--- src/rtl/adder_seq_ctrl_pkg.sv ---
`default_nettype none
// ----------------------------------------------------------------------
// adder_seq_ctrl_pkg : FSM state type and slice width shared by the
// sequential nibble adder.                                   rev 1.0
// ----------------------------------------------------------------------
package adder_seq_ctrl_pkg;

  localparam int unsigned c_nibble_w = 4;

  typedef enum logic [1:0] {
    IDLE = 2'd0,
    RUN  = 2'd1,
    DONE = 2'd2
  } state_t;

endpackage
`default_nettype wire

--- src/rtl/adder_seq_ctrl_adder.sv ---
`default_nettype none
// ----------------------------------------------------------------------
// Adder_4bit : combinational 4-bit ripple slice with carry in/out.
//                                                            rev 1.0
// ----------------------------------------------------------------------
module Adder_4bit
  import adder_seq_ctrl_pkg::*;
(
  input  logic [c_nibble_w-1:0] A,
  input  logic [c_nibble_w-1:0] B,
  input  logic                  C_in,
  output logic [c_nibble_w-1:0] S,
  output logic                  C_out
);

  assign {C_out, S} = (c_nibble_w+1)'(A) + (c_nibble_w+1)'(B) + (c_nibble_w+1)'(C_in);

endmodule
`default_nettype wire

--- src/rtl/adder_seq_ctrl.sv ---
`default_nettype none
// ----------------------------------------------------------------------
// adder_seq_ctrl : W-bit add (optional subtract with ADDER_SEQ_SUB_EN)
// through one shared 4-bit slice, one nibble per clock, LSB first. rev 1.0
// ----------------------------------------------------------------------
module adder_seq_ctrl
  import adder_seq_ctrl_pkg::*;
#(
  parameter int unsigned NIBBLES = 4
) (
  input  logic                           clk,
  input  logic                           rst_n,
  input  logic                           start,
  input  logic [c_nibble_w*NIBBLES-1:0]  A,
  input  logic [c_nibble_w*NIBBLES-1:0]  B,
  input  logic                           C_in,
`ifdef ADDER_SEQ_SUB_EN
  input  logic                           sub,
`endif
  output logic [c_nibble_w*NIBBLES-1:0]  S,
  output logic                           C_out,
  output logic                           busy,
  output logic                           done
);

  localparam int unsigned W     = c_nibble_w * NIBBLES;
  localparam int unsigned IDX_W = (NIBBLES > 1) ? $clog2(NIBBLES) : 1;

  state_t                  r_state;
  state_t                  w_next;
  logic [W-1:0]            r_a;
  logic [W-1:0]            r_b;
  logic                    r_carry;
  logic [IDX_W-1:0]        r_idx;
  logic [c_nibble_w-1:0]   w_a_nib;
  logic [c_nibble_w-1:0]   w_b_nib;
  logic [c_nibble_w-1:0]   w_sum;
  logic                    w_cout;
  logic                    w_last;
  logic                    w_accept;
  logic [W-1:0]            w_b_lat;
  logic                    w_cin_lat;

  // Subtraction is A + ~B + 1; the adder itself never changes.
`ifdef ADDER_SEQ_SUB_EN
  assign w_b_lat   = sub ? ~B : B;
  assign w_cin_lat = sub ? 1'b1 : C_in;
`else
  assign w_b_lat   = B;
  assign w_cin_lat = C_in;
`endif

  assign w_last   = (r_idx == IDX_W'(NIBBLES - 1));
  assign w_accept = start && (r_state != RUN);

  always_ff @(posedge clk or negedge rst_n) begin
    if (!rst_n) begin
      r_state <= IDLE;
    end else begin
      r_state <= w_next;
    end
  end

  always_comb begin
    w_next = r_state;
    busy   = 1'b0;
    done   = 1'b0;
    case (r_state)
      IDLE: begin
        if (start) w_next = RUN;
      end
      RUN: begin
        busy = 1'b1;
        if (w_last) w_next = DONE;
      end
      DONE: begin
        done   = 1'b1;
        w_next = start ? RUN : IDLE;
      end
      default: w_next = IDLE;
    endcase
  end

  always_comb begin
    w_a_nib = '0;
    w_b_nib = '0;
    for (int k = 0; k < NIBBLES; k++) begin
      if (r_idx == IDX_W'(k)) begin
        w_a_nib = r_a[k*c_nibble_w +: c_nibble_w];
        w_b_nib = r_b[k*c_nibble_w +: c_nibble_w];
      end
    end
  end

  Adder_4bit u_adder (
    .A     (w_a_nib),
    .B     (w_b_nib),
    .C_in  (r_carry),
    .S     (w_sum),
    .C_out (w_cout)
  );

  // Index holds on the last nibble; the next accepted start clears it.
  always_ff @(posedge clk or negedge rst_n) begin
    if (!rst_n) begin
      r_a     <= '0;
      r_b     <= '0;
      r_carry <= 1'b0;
      r_idx   <= '0;
      S       <= '0;
      C_out   <= 1'b0;
    end else if (w_accept) begin
      r_a     <= A;
      r_b     <= w_b_lat;
      r_carry <= w_cin_lat;
      r_idx   <= '0;
    end else if (r_state == RUN) begin
      for (int k = 0; k < NIBBLES; k++) begin
        if (r_idx == IDX_W'(k)) S[k*c_nibble_w +: c_nibble_w] <= w_sum;
      end
      r_carry <= w_cout;
      if (w_last) C_out <= w_cout;
      else        r_idx <= r_idx + 1'b1;
    end
  end

endmodule
`default_nettype wire

--- config.mk ---
export PLATFORM = ihp-sg13g2
export DESIGN_NAME = adder_seq_ctrl
export DESIGN_NICKNAME = d
export VERILOG_FILES = /design/src/rtl/adder_seq_ctrl_pkg.sv /design/src/rtl/adder_seq_ctrl_adder.sv /design/src/rtl/adder_seq_ctrl.sv
export SDC_FILE = /design/constraint.sdc
export NUM_CORES = 1
export LEC_CHECK = 0
export BUFFER_PORTS_ARGS = -buffer_cell sg13g2_buf_2
export CAP_MARGIN = 20
export CORE_ASPECT_RATIO = 0.6
export CORE_MARGIN = 25
export CORE_UTILIZATION = 56
export CTS_BUF_LIST = sg13g2_buf_4 sg13g2_buf_8
export CTS_CLUSTER_SIZE = 4
export DETAILED_ROUTE_END_ITERATION = 12
export PLACE_DENSITY = 0.85
export SYNTH_ARGS = -nofsm -noshare
export SYNTH_HDL_FRONTEND = slang
export SYNTH_SLANG_ARGS = --single-unit
--- constraint.sdc ---
create_clock -name clk -period 1.5 [get_ports clk]
set_clock_uncertainty 0.15 [all_clocks]
set_input_delay 0.075 -clock clk [delete_from_list [all_inputs] [get_ports clk]]
set_output_delay 0.075 -clock clk [all_outputs]
set_load 0.02 [all_outputs]
==> impl_metrics.ini, run 1 <==
[route]
dr_wl_metal4_um = 286
route.detailed.drc = 0
via_count = 1870
wl_metal3_mm = 4.042
first_pass_iters = 4
wl_per_cell_um = 29.58
drt_iter0_drc = 114
final_antenna_net_count = 0
wl_mm = 9.200
viasPerCell = 6.013
route.layer.metal2.wl_mm = 4.871

[timing]
maxSlewHeadroom = 0.8831
finalSetupViolations = 0
hold_violations = 0
setup_slack_ns = 0.05126
max_freq_mhz = 690.3
min_period_ns = 1.449
maxSlewViolCount = 0
fanout_violations = 0
setup_tns_ns = 0
worst_pin_slew_ns = 0.2930
fin_crit_sh = 0.9658

[layout]
instances_no_fill = 311
multiInputGateArea_um2 = 1773
layout-drive-gt1-share = 0.2637
diodes = 0
nets = 347
areaGrowthSynthToFinish_pct = 28.66
register_area_um2 = 2649
fillers = 278

[status]
outcome = finished, final reports clean

[cts]
clk_pin_slew_ns = 0.05
cts_tree = built
htreeDepth = 3
clock_sinks = 54
cts_buffers = 9
clockRootBuffer = buf_4
clock_latency_ns = 0.24
cts_buffer_depth = 2

[synthesis]
postSynthCellCount = 186
avgSynthCellArea_um2 = 24.91
syn_area_um2 = 4634
synth_warnings = 1
yosysSeqAreaShare = 0.5709
synth.distinct_cells = 26
synth_nets = 222
ys_seq_elements = 54

[grt]
groute.usage.overall = 0.06448
grt_max_degree = 9
grt_pass1_vias = 1941
globalRouteOverflowTotal = 0
grt_pass1_wl_mm = 14.04
antenna_found_initial = 0

[flow_run]
maxCapViolCount = 0

[floorplan]
die_w_um = 167.4
fp.dieH_um = 120.5
ios = 55
rows = 18
initial_utilization = 0.5839
die_area_um2 = 20170
coreArea_um2 = 7936
tapCellCount = 0

[placed_design]
io_buffers = 54
pre_cts_ws_ns = 0.02160
dp.cells = 258
place_congestion = 0.5309
place_hpwl_mm = 6.601

[worst_setup_path]
crit_buf_inv = 2
crit_slowest_cell = mux4_1
max_stage_delay_ns = 0.23
critPathKind = flop to flop
crit_fanout = 8
worstPathCellList = buf_4 > mux4_1 > a22oi_1 > a221oi_1 > buf_2 > mux2_1 > o21ai_1
cp.required_ns = 1.47
startpoint_type = flop
crit_path_end_kind = flop
path_delay_family = multiplexers
worstPathArrival_ns = 1.42

[hold_path]
worstHoldPathType = flop to flop
[sequential cells by signal (all words and copies together), names as in the netlist]
| name | flops |
|---|---|
| r_idx | 2 |
| C_out | 1 |
| r_carry | 1 |
| S | 16 |
| r_b | 16 |
| r_state | 2 |
| r_a | 16 |
[worst paths after layout]
kind | slack (ns) | startpoint | cells past startpoint | endpoint
worst min-delay path | 0.17 | r_a[11]$_DFFE_PN0P_ | 1 | r_a[11]$_DFFE_PN0P_
worst min register to register | 0.17 | r_a[11]$_DFFE_PN0P_ | 1 | r_a[11]$_DFFE_PN0P_
min in group asynchronous | 0.28 | rst_n | 2 | r_b[14]$_DFFE_PN0P_
worst max register to register | 0.05 | r_idx[0]$_DFFE_PN0P_ | 7 | S[15]$_DFFE_PN0P_
max in group asynchronous | 0.50 | rst_n | 4 | S[3]$_DFFE_PN0P_
worst max-delay path | 0.05 | r_idx[0]$_DFFE_PN0P_ | 7 | S[15]$_DFFE_PN0P_
[cell type report]
| type | count | area share |
|---|---|---|
| timing repair buffer | 125 | 0.2279 |
| clock inverter | 2 | 0.001826 |
| inverter | 7 | 0.006695 |
| multi-input combinational | 114 | 0.2973 |
| sequential | 54 | 0.4443 |
| clock buffer | 9 | 0.02191 |
[cell families after synthesis]
| group | after synthesis | share of synthesized area |
|---|---|---|
| compound gates | 22 | 0.05046 |
| xor+xnor | 8 | 0.02506 |
| buf+inv | 18 | 0.04738 |
| flops | 54 | 0.5709 |
| mux | 54 | 0.2459 |
| simple gates | 30 | 0.06030 |
[per-layer routing]
layer   part of all wire  GRT usage  vias to the layer above
Metal1                 -          -                      982
Metal2              0.53     0.1657                      843
Metal3              0.44    0.09896                       45
Metal4             0.031   0.002529                        0
Metal5                 0          0                        -
[cells in the mapped netlist]
library cell | instances | share of area
mux2_1 | 46 | 0.18
inv_1 | 7 | 0.0082
nor2_1 | 4 | 0.0063
nand2_1 | 3 | 0.0047
nor2b_1 | 2 | 0.0039
xnor2_1 | 6 | 0.019
buf_2 | 1 | 0.0020
buf_16 | 2 | 0.020
a221oi_1 | 2 | 0.0063
nand3b_1 | 4 | 0.011
mux4_1 | 8 | 0.066
nor3_1 | 3 | 0.0059
buf_4 | 1 | 0.0031
xor2_1 | 2 | 0.0063
dfrbpq_1 | 54 | 0.57
nand2b_1 | 3 | 0.0059
a21oi_2 | 1 | 0.0031
or2_2 | 3 | 0.0070
a21o_1 | 2 | 0.0055
buf_1 | 6 | 0.0094
or2_1 | 1 | 0.0020
nand3_1 | 7 | 0.014
buf_8 | 1 | 0.0051
a21oi_1 | 4 | 0.0078
o21ai_1 | 7 | 0.014
a22oi_1 | 6 | 0.014
[cells in the final DEF (no fill, tap or decap)]
master,instances
inv_2,1
nand2b_1,3
dfrbpq_2,2
o21ai_1,7
a21oi_1,4
buf_2,62
nor2_1,4
nand3_1,7
a221oi_1,2
nand2_2,1
mux2_1,46
dfrbpq_1,52
nor2b_1,2
buf_1,25
buf_4,12
nand2_1,2
xnor2_1,6
or2_1,1
a21o_1,2
nand3b_1,4
dlygate4sd3_1,35
nor3_1,3
xor2_1,2
mux4_1,8
inv_1,8
a22oi_1,6
or2_2,3
a21oi_2,1
[worst reg2reg max path, stage delays in order, from the launching register on]
cell      delay [ns]
dfrbpq_2        0.20
buf_4           0.09
mux4_1          0.23
a22oi_1         0.10
a221oi_1        0.16
buf_2           0.16
mux2_1          0.17
o21ai_1         0.07
[stage by stage]
| step | instance area [µm²] | util | hold slack [ns] |
|---|---|---|---|
| after floorplan | 4634 | - | 0.005129 |
| after global placement | 5182 | 0.6529 | 0.1168 |
| after detailed placement | 5182 | 0.6529 | 0.1177 |
| after CTS | 5895 | 0.7428 | 0.1734 |
| after global routing | 5962 | 0.7513 | 0.1871 |
| final | 5962 | 0.7513 | 0.1704 |
[what timing repair did]
item,in CTS,in global routing
hold buffers,35,0
endpoints found under the hold margin,40,0
setup endpoints to repair,0,15
setup buffers,0,7
gates resized for setup,0,5
Power of run 1 is left out: the tool's default activity adds up to more than one toggle a clock period on the data nets, which glitch-free logic cannot reach.
==> run 2, diff against run 1 <==
REMOVE_ABC_BUFFERS = 1   (was default)
==> impl_metrics.ini, run 2 (synthesized netlist as in run 1, its figures left out) <==
[floorplan]
ios = 55
coreArea_um2 = 7936
die_area_um2 = 20170
tapCellCount = 0
rows = 18
die_w_um = 167.4
initial_utilization = 0.5839
fp.dieH_um = 120.5

[timing]
min_period_ns = 1.501
finalSetupViolations = 1
fanout_violations = 0
setup_tns_ns = -0.001337
rsz0062_at_grt = yes
max_freq_mhz = 666.1
setup_slack_ns = -0.001337
hold_violations = 0
fin_crit_sh = 1.001
maxSlewHeadroom = 0.8796
worst_pin_slew_ns = 0.3019
maxSlewViolCount = 0

[worst_setup_path]
worst_r2r_path_depth = 8
cp.required_ns = 1.47
crit_path_end_kind = flop
startpoint_type = flop
crit_fanout = 5
critPathKind = flop to flop
worstPathArrival_ns = 1.47

[layout]
fillers = 295
layout-drive-gt1-share = 0.2635
top_regs = S x16, r_a x16, r_b x16
nets = 351
mostFrequentLayoutCell = buf_2
diodes = 0
layout_common_cells = buf_2, dfrbpq_1, mux2_1, dlygate4sd3_1, buf_1
areaGrowthSynthToFinish_pct = 29.76

[cts]
cts_buffers = 9
clock_latency_ns = 0.24
clk_pin_slew_ns = 0.05
htreeDepth = 3
cts_tree = built
clockRootBuffer = buf_4
cts_buffer_depth = 2
clock_sinks = 54

[hold_path]
worstHoldPathType = flop to flop
whs_path_depth = 1

[placed_design]
place_hpwl_mm = 6.459
place_congestion = 0.5227
io_buffers = 54
pre_cts_ws_ns = -0.02769

[status]
violations = negative setup slack
outcome = complete, but fails checks

[grt]
grt_pass1_wl_mm = 13.55
antenna_found_initial = 0
globalRouteOverflowTotal = 0
grt_max_degree = 9
grt_pass1_vias = 1997
groute.usage.overall = 0.06133

[route]
dr_wl_metal4_um = 39
final_antenna_net_count = 0
route.detailed.drc = 0
drt_iter0_drc = 103
route.layer.metal2.wl_mm = 4.708
viasPerCell = 5.813
wl_metal3_mm = 4.023
first_pass_iters = 4
via_count = 1831
wl_mm = 8.771
wl_per_cell_um = 27.84

[flow_run]
maxCapViolCount = 0
==> run 2: final cells by class <==
class,count,area (µm²),share of cell area
repair buffers,129,1410,0.2345
flip-flops and latches,54,2647,0.4403
clock inverters,2,10.89,0.001811
inverters,7,38.10,0.006337
multi-input cells,114,1776,0.2954
clock buffers,9,130.6,0.02173
==> run 2: path summary, 6_finish.rpt <==
check,start,endpoint,slack (ns)
setup / recovery,r_idx[0]$_DFFE_PN0P_,S[15]$_DFFE_PN0P_,-0.001
hold / removal,S[9]$_DFFE_PN0P_,S[9]$_DFFE_PN0P_,0.17
setup reg to reg,r_idx[0]$_DFFE_PN0P_,S[15]$_DFFE_PN0P_,-0.001
hold reg to reg,S[9]$_DFFE_PN0P_,S[9]$_DFFE_PN0P_,0.17
max in group asynchronous,rst_n,r_a[2]$_DFFE_PN0P_,0.42
min in group asynchronous,rst_n,S[15]$_DFFE_PN0P_,0.29
==> run 2: critical path, stage by stage, from the launching register on <==
cell,delay [ns]
dfrbpq_2,0.21
buf_8,0.09
buf_8,0.07
mux4_1,0.23
inv_1,0.05
a221oi_1,0.16
buf_2,0.15
mux2_1,0.17
o21ai_1,0.09
==> run 2: through the flow <==
stage	util	cell area (µm²)	std cells	hold WS (ns)
finish	0.7577	6013	315	0.1687
global route	0.7577	6013	315	0.1862
CTS	0.7476	5933	309	0.1733
detailed placement	0.6548	5196	260	0.1182
global placement	0.6548	5196	260	0.1170
floorplan	-	4453	175	0.005343
==> run 2: repair_timing <==
action / CTS / global route
endpoints found under the setup margin: 2 / 17
setup buffers: 3 / 6
hold buffers: 35 / 0
pin swaps: 0 / 9
gates resized for setup: 0 / 6
hold endpoints to repair: 39 / 0
==> run 2: metal layers <==
metal,vias up,part of all wire,track usage
Metal1,983,-,-
Metal2,838,0.54,0.1545
Metal3,10,0.46,0.09827
Metal4,0,0.0044,0
Metal5,-,0,0
Power of run 2 is left out for the same reason.
==> run 3, diff against run 2 <==
PLACE_DENSITY = 0.91   (was 0.85)
==> impl_metrics.ini, run 3 (synthesized netlist as in run 1, its figures left out) <==
[timing]
hold_violations = 0
maxSlewHeadroom = 0.8727
rsz0062_at_grt = yes
setup_slack_ns = -0.02533
finalSetupViolations = 8
min_period_ns = 1.525
maxSlewViolCount = 0
max_freq_mhz = 655.6
setup_tns_ns = -0.1132
fanout_violations = 0
hold_slack_ns = 0.1688
worst_pin_slew_ns = 0.3192
fin_crit_sh = 1.017

[grt]
grt_pass1_vias = 2029
antenna_found_initial = 0
grt_max_degree = 9
globalRouteOverflowTotal = 0
grt_pass1_wl_mm = 13.70
groute.usage.overall = 0.06124

[layout]
layout_common_cells = buf_2, dfrbpq_1, mux2_1, dlygate4sd3_1, buf_1
layout-drive-gt1-share = 0.2620
instances_no_fill = 313
mostFrequentLayoutCell = buf_2
nets = 349
areaGrowthSynthToFinish_pct = 29.01
top_regs = S x16, r_a x16, r_b x16
diodes = 0

[worst_setup_path]
crit_fanout = 6
crit_path_end_kind = flop
startpoint = r_idx[0]$_DFFE_PN0P_
worst_r2r_path_depth = 8
worstPathArrival_ns = 1.50
cp.required_ns = 1.47
startpoint_type = flop
r2r_start = r_idx[0]$_DFFE_PN0P_
critPathKind = flop to flop

[cts]
clock_sinks = 54
clockRootBuffer = buf_4
clk_pin_slew_ns = 0.05
clock_latency_ns = 0.24
cts_tree = built
htreeDepth = 3
cts_buffers = 9
cts_buffer_depth = 2

[route]
first_pass_iters = 4
route.layer.metal2.wl_mm = 4.569
route.detailed.drc = 0
wl_mm = 8.855
via_count = 1858
dr_wl_metal4_um = 153
final_antenna_net_count = 0
viasPerCell = 5.936
drt_iter0_drc = 67
wl_metal3_mm = 4.133
wl_per_cell_um = 28.29

[floorplan]
coreArea_um2 = 7936
rows = 18
fp.dieH_um = 120.5
initial_utilization = 0.5839
ios = 55
die_w_um = 167.4
tapCellCount = 0
die_area_um2 = 20170

[placed_design]
place_hpwl_mm = 6.547
io_buffers = 54
place_congestion = 0.5115
dp.cells = 259

[hold_path]
whs_path_depth = 1
hp-start = S[1]$_DFFE_PN0P_
worstHoldPathType = flop to flop

[status]
violations = negative setup slack
outcome = complete, but fails checks

[flow_run]
maxCapViolCount = 0
-- run 3: repair_timing --
item,CTS,global route
pin swaps,0,8
hold buffers,35,0
hold endpoints to repair,38,0
resized for setup,2,2
setup buffers,3,6
setup endpoints to repair,1,18
-- run 3: final timing paths --
check | endpoint | slack (ns)
worst max-delay path | S[7]$_DFFE_PN0P_ | -0.03
worst min-delay path | S[1]$_DFFE_PN0P_ | 0.17
worst max register to register | S[7]$_DFFE_PN0P_ | -0.03
worst min register to register | S[1]$_DFFE_PN0P_ | 0.17
max in group asynchronous | r_b[0]$_DFFE_PN0P_ | 0.47
min in group asynchronous | r_b[11]$_DFFE_PN0P_ | 0.26
-- run 3: worst max-delay path, stage by stage (launching register included) --
cell,delay [ns]
dfrbpq_2,0.22
buf_8,0.10
mux4_1,0.26
o21ai_1,0.16
a221oi_1,0.13
buf_2,0.13
buf_2,0.09
or2_2,0.13
nand3_1,0.03
-- run 3: routing by layer --
metal,vias up,share of wire,track usage
Metal3,46,0.47,0.1027
Metal5,-,0,0
Metal4,0,0.017,0.0002299
Metal1,983,-,-
Metal2,829,0.52,0.1478
-- run 3: area by class of cell --
class / instances / area (µm²)
inverter: 7 / 38.10
fill: 296 / 1958
timing repair buffer: 127 / 1381
clock inverter: 2 / 10.89
sequential: 54 / 2649
multi-input combinational: 114 / 1769
clock buffer: 9 / 130.6
-- run 3: metrics by stage --
stage | area, µm² | util | worst slack, ns
2_1_floorplan | 4453 | - | -0.2517
3_3_place_gp | 5191 | 0.6541 | 0.04282
3_5_place_dp | 5191 | 0.6541 | -0.03920
4_1_cts | 5935 | 0.7478 | 0.01519
5_1_grt | 5978 | 0.7533 | -0.1190
6_report | 5978 | 0.7533 | -0.02533
Power of run 3 is left out for the same reason.
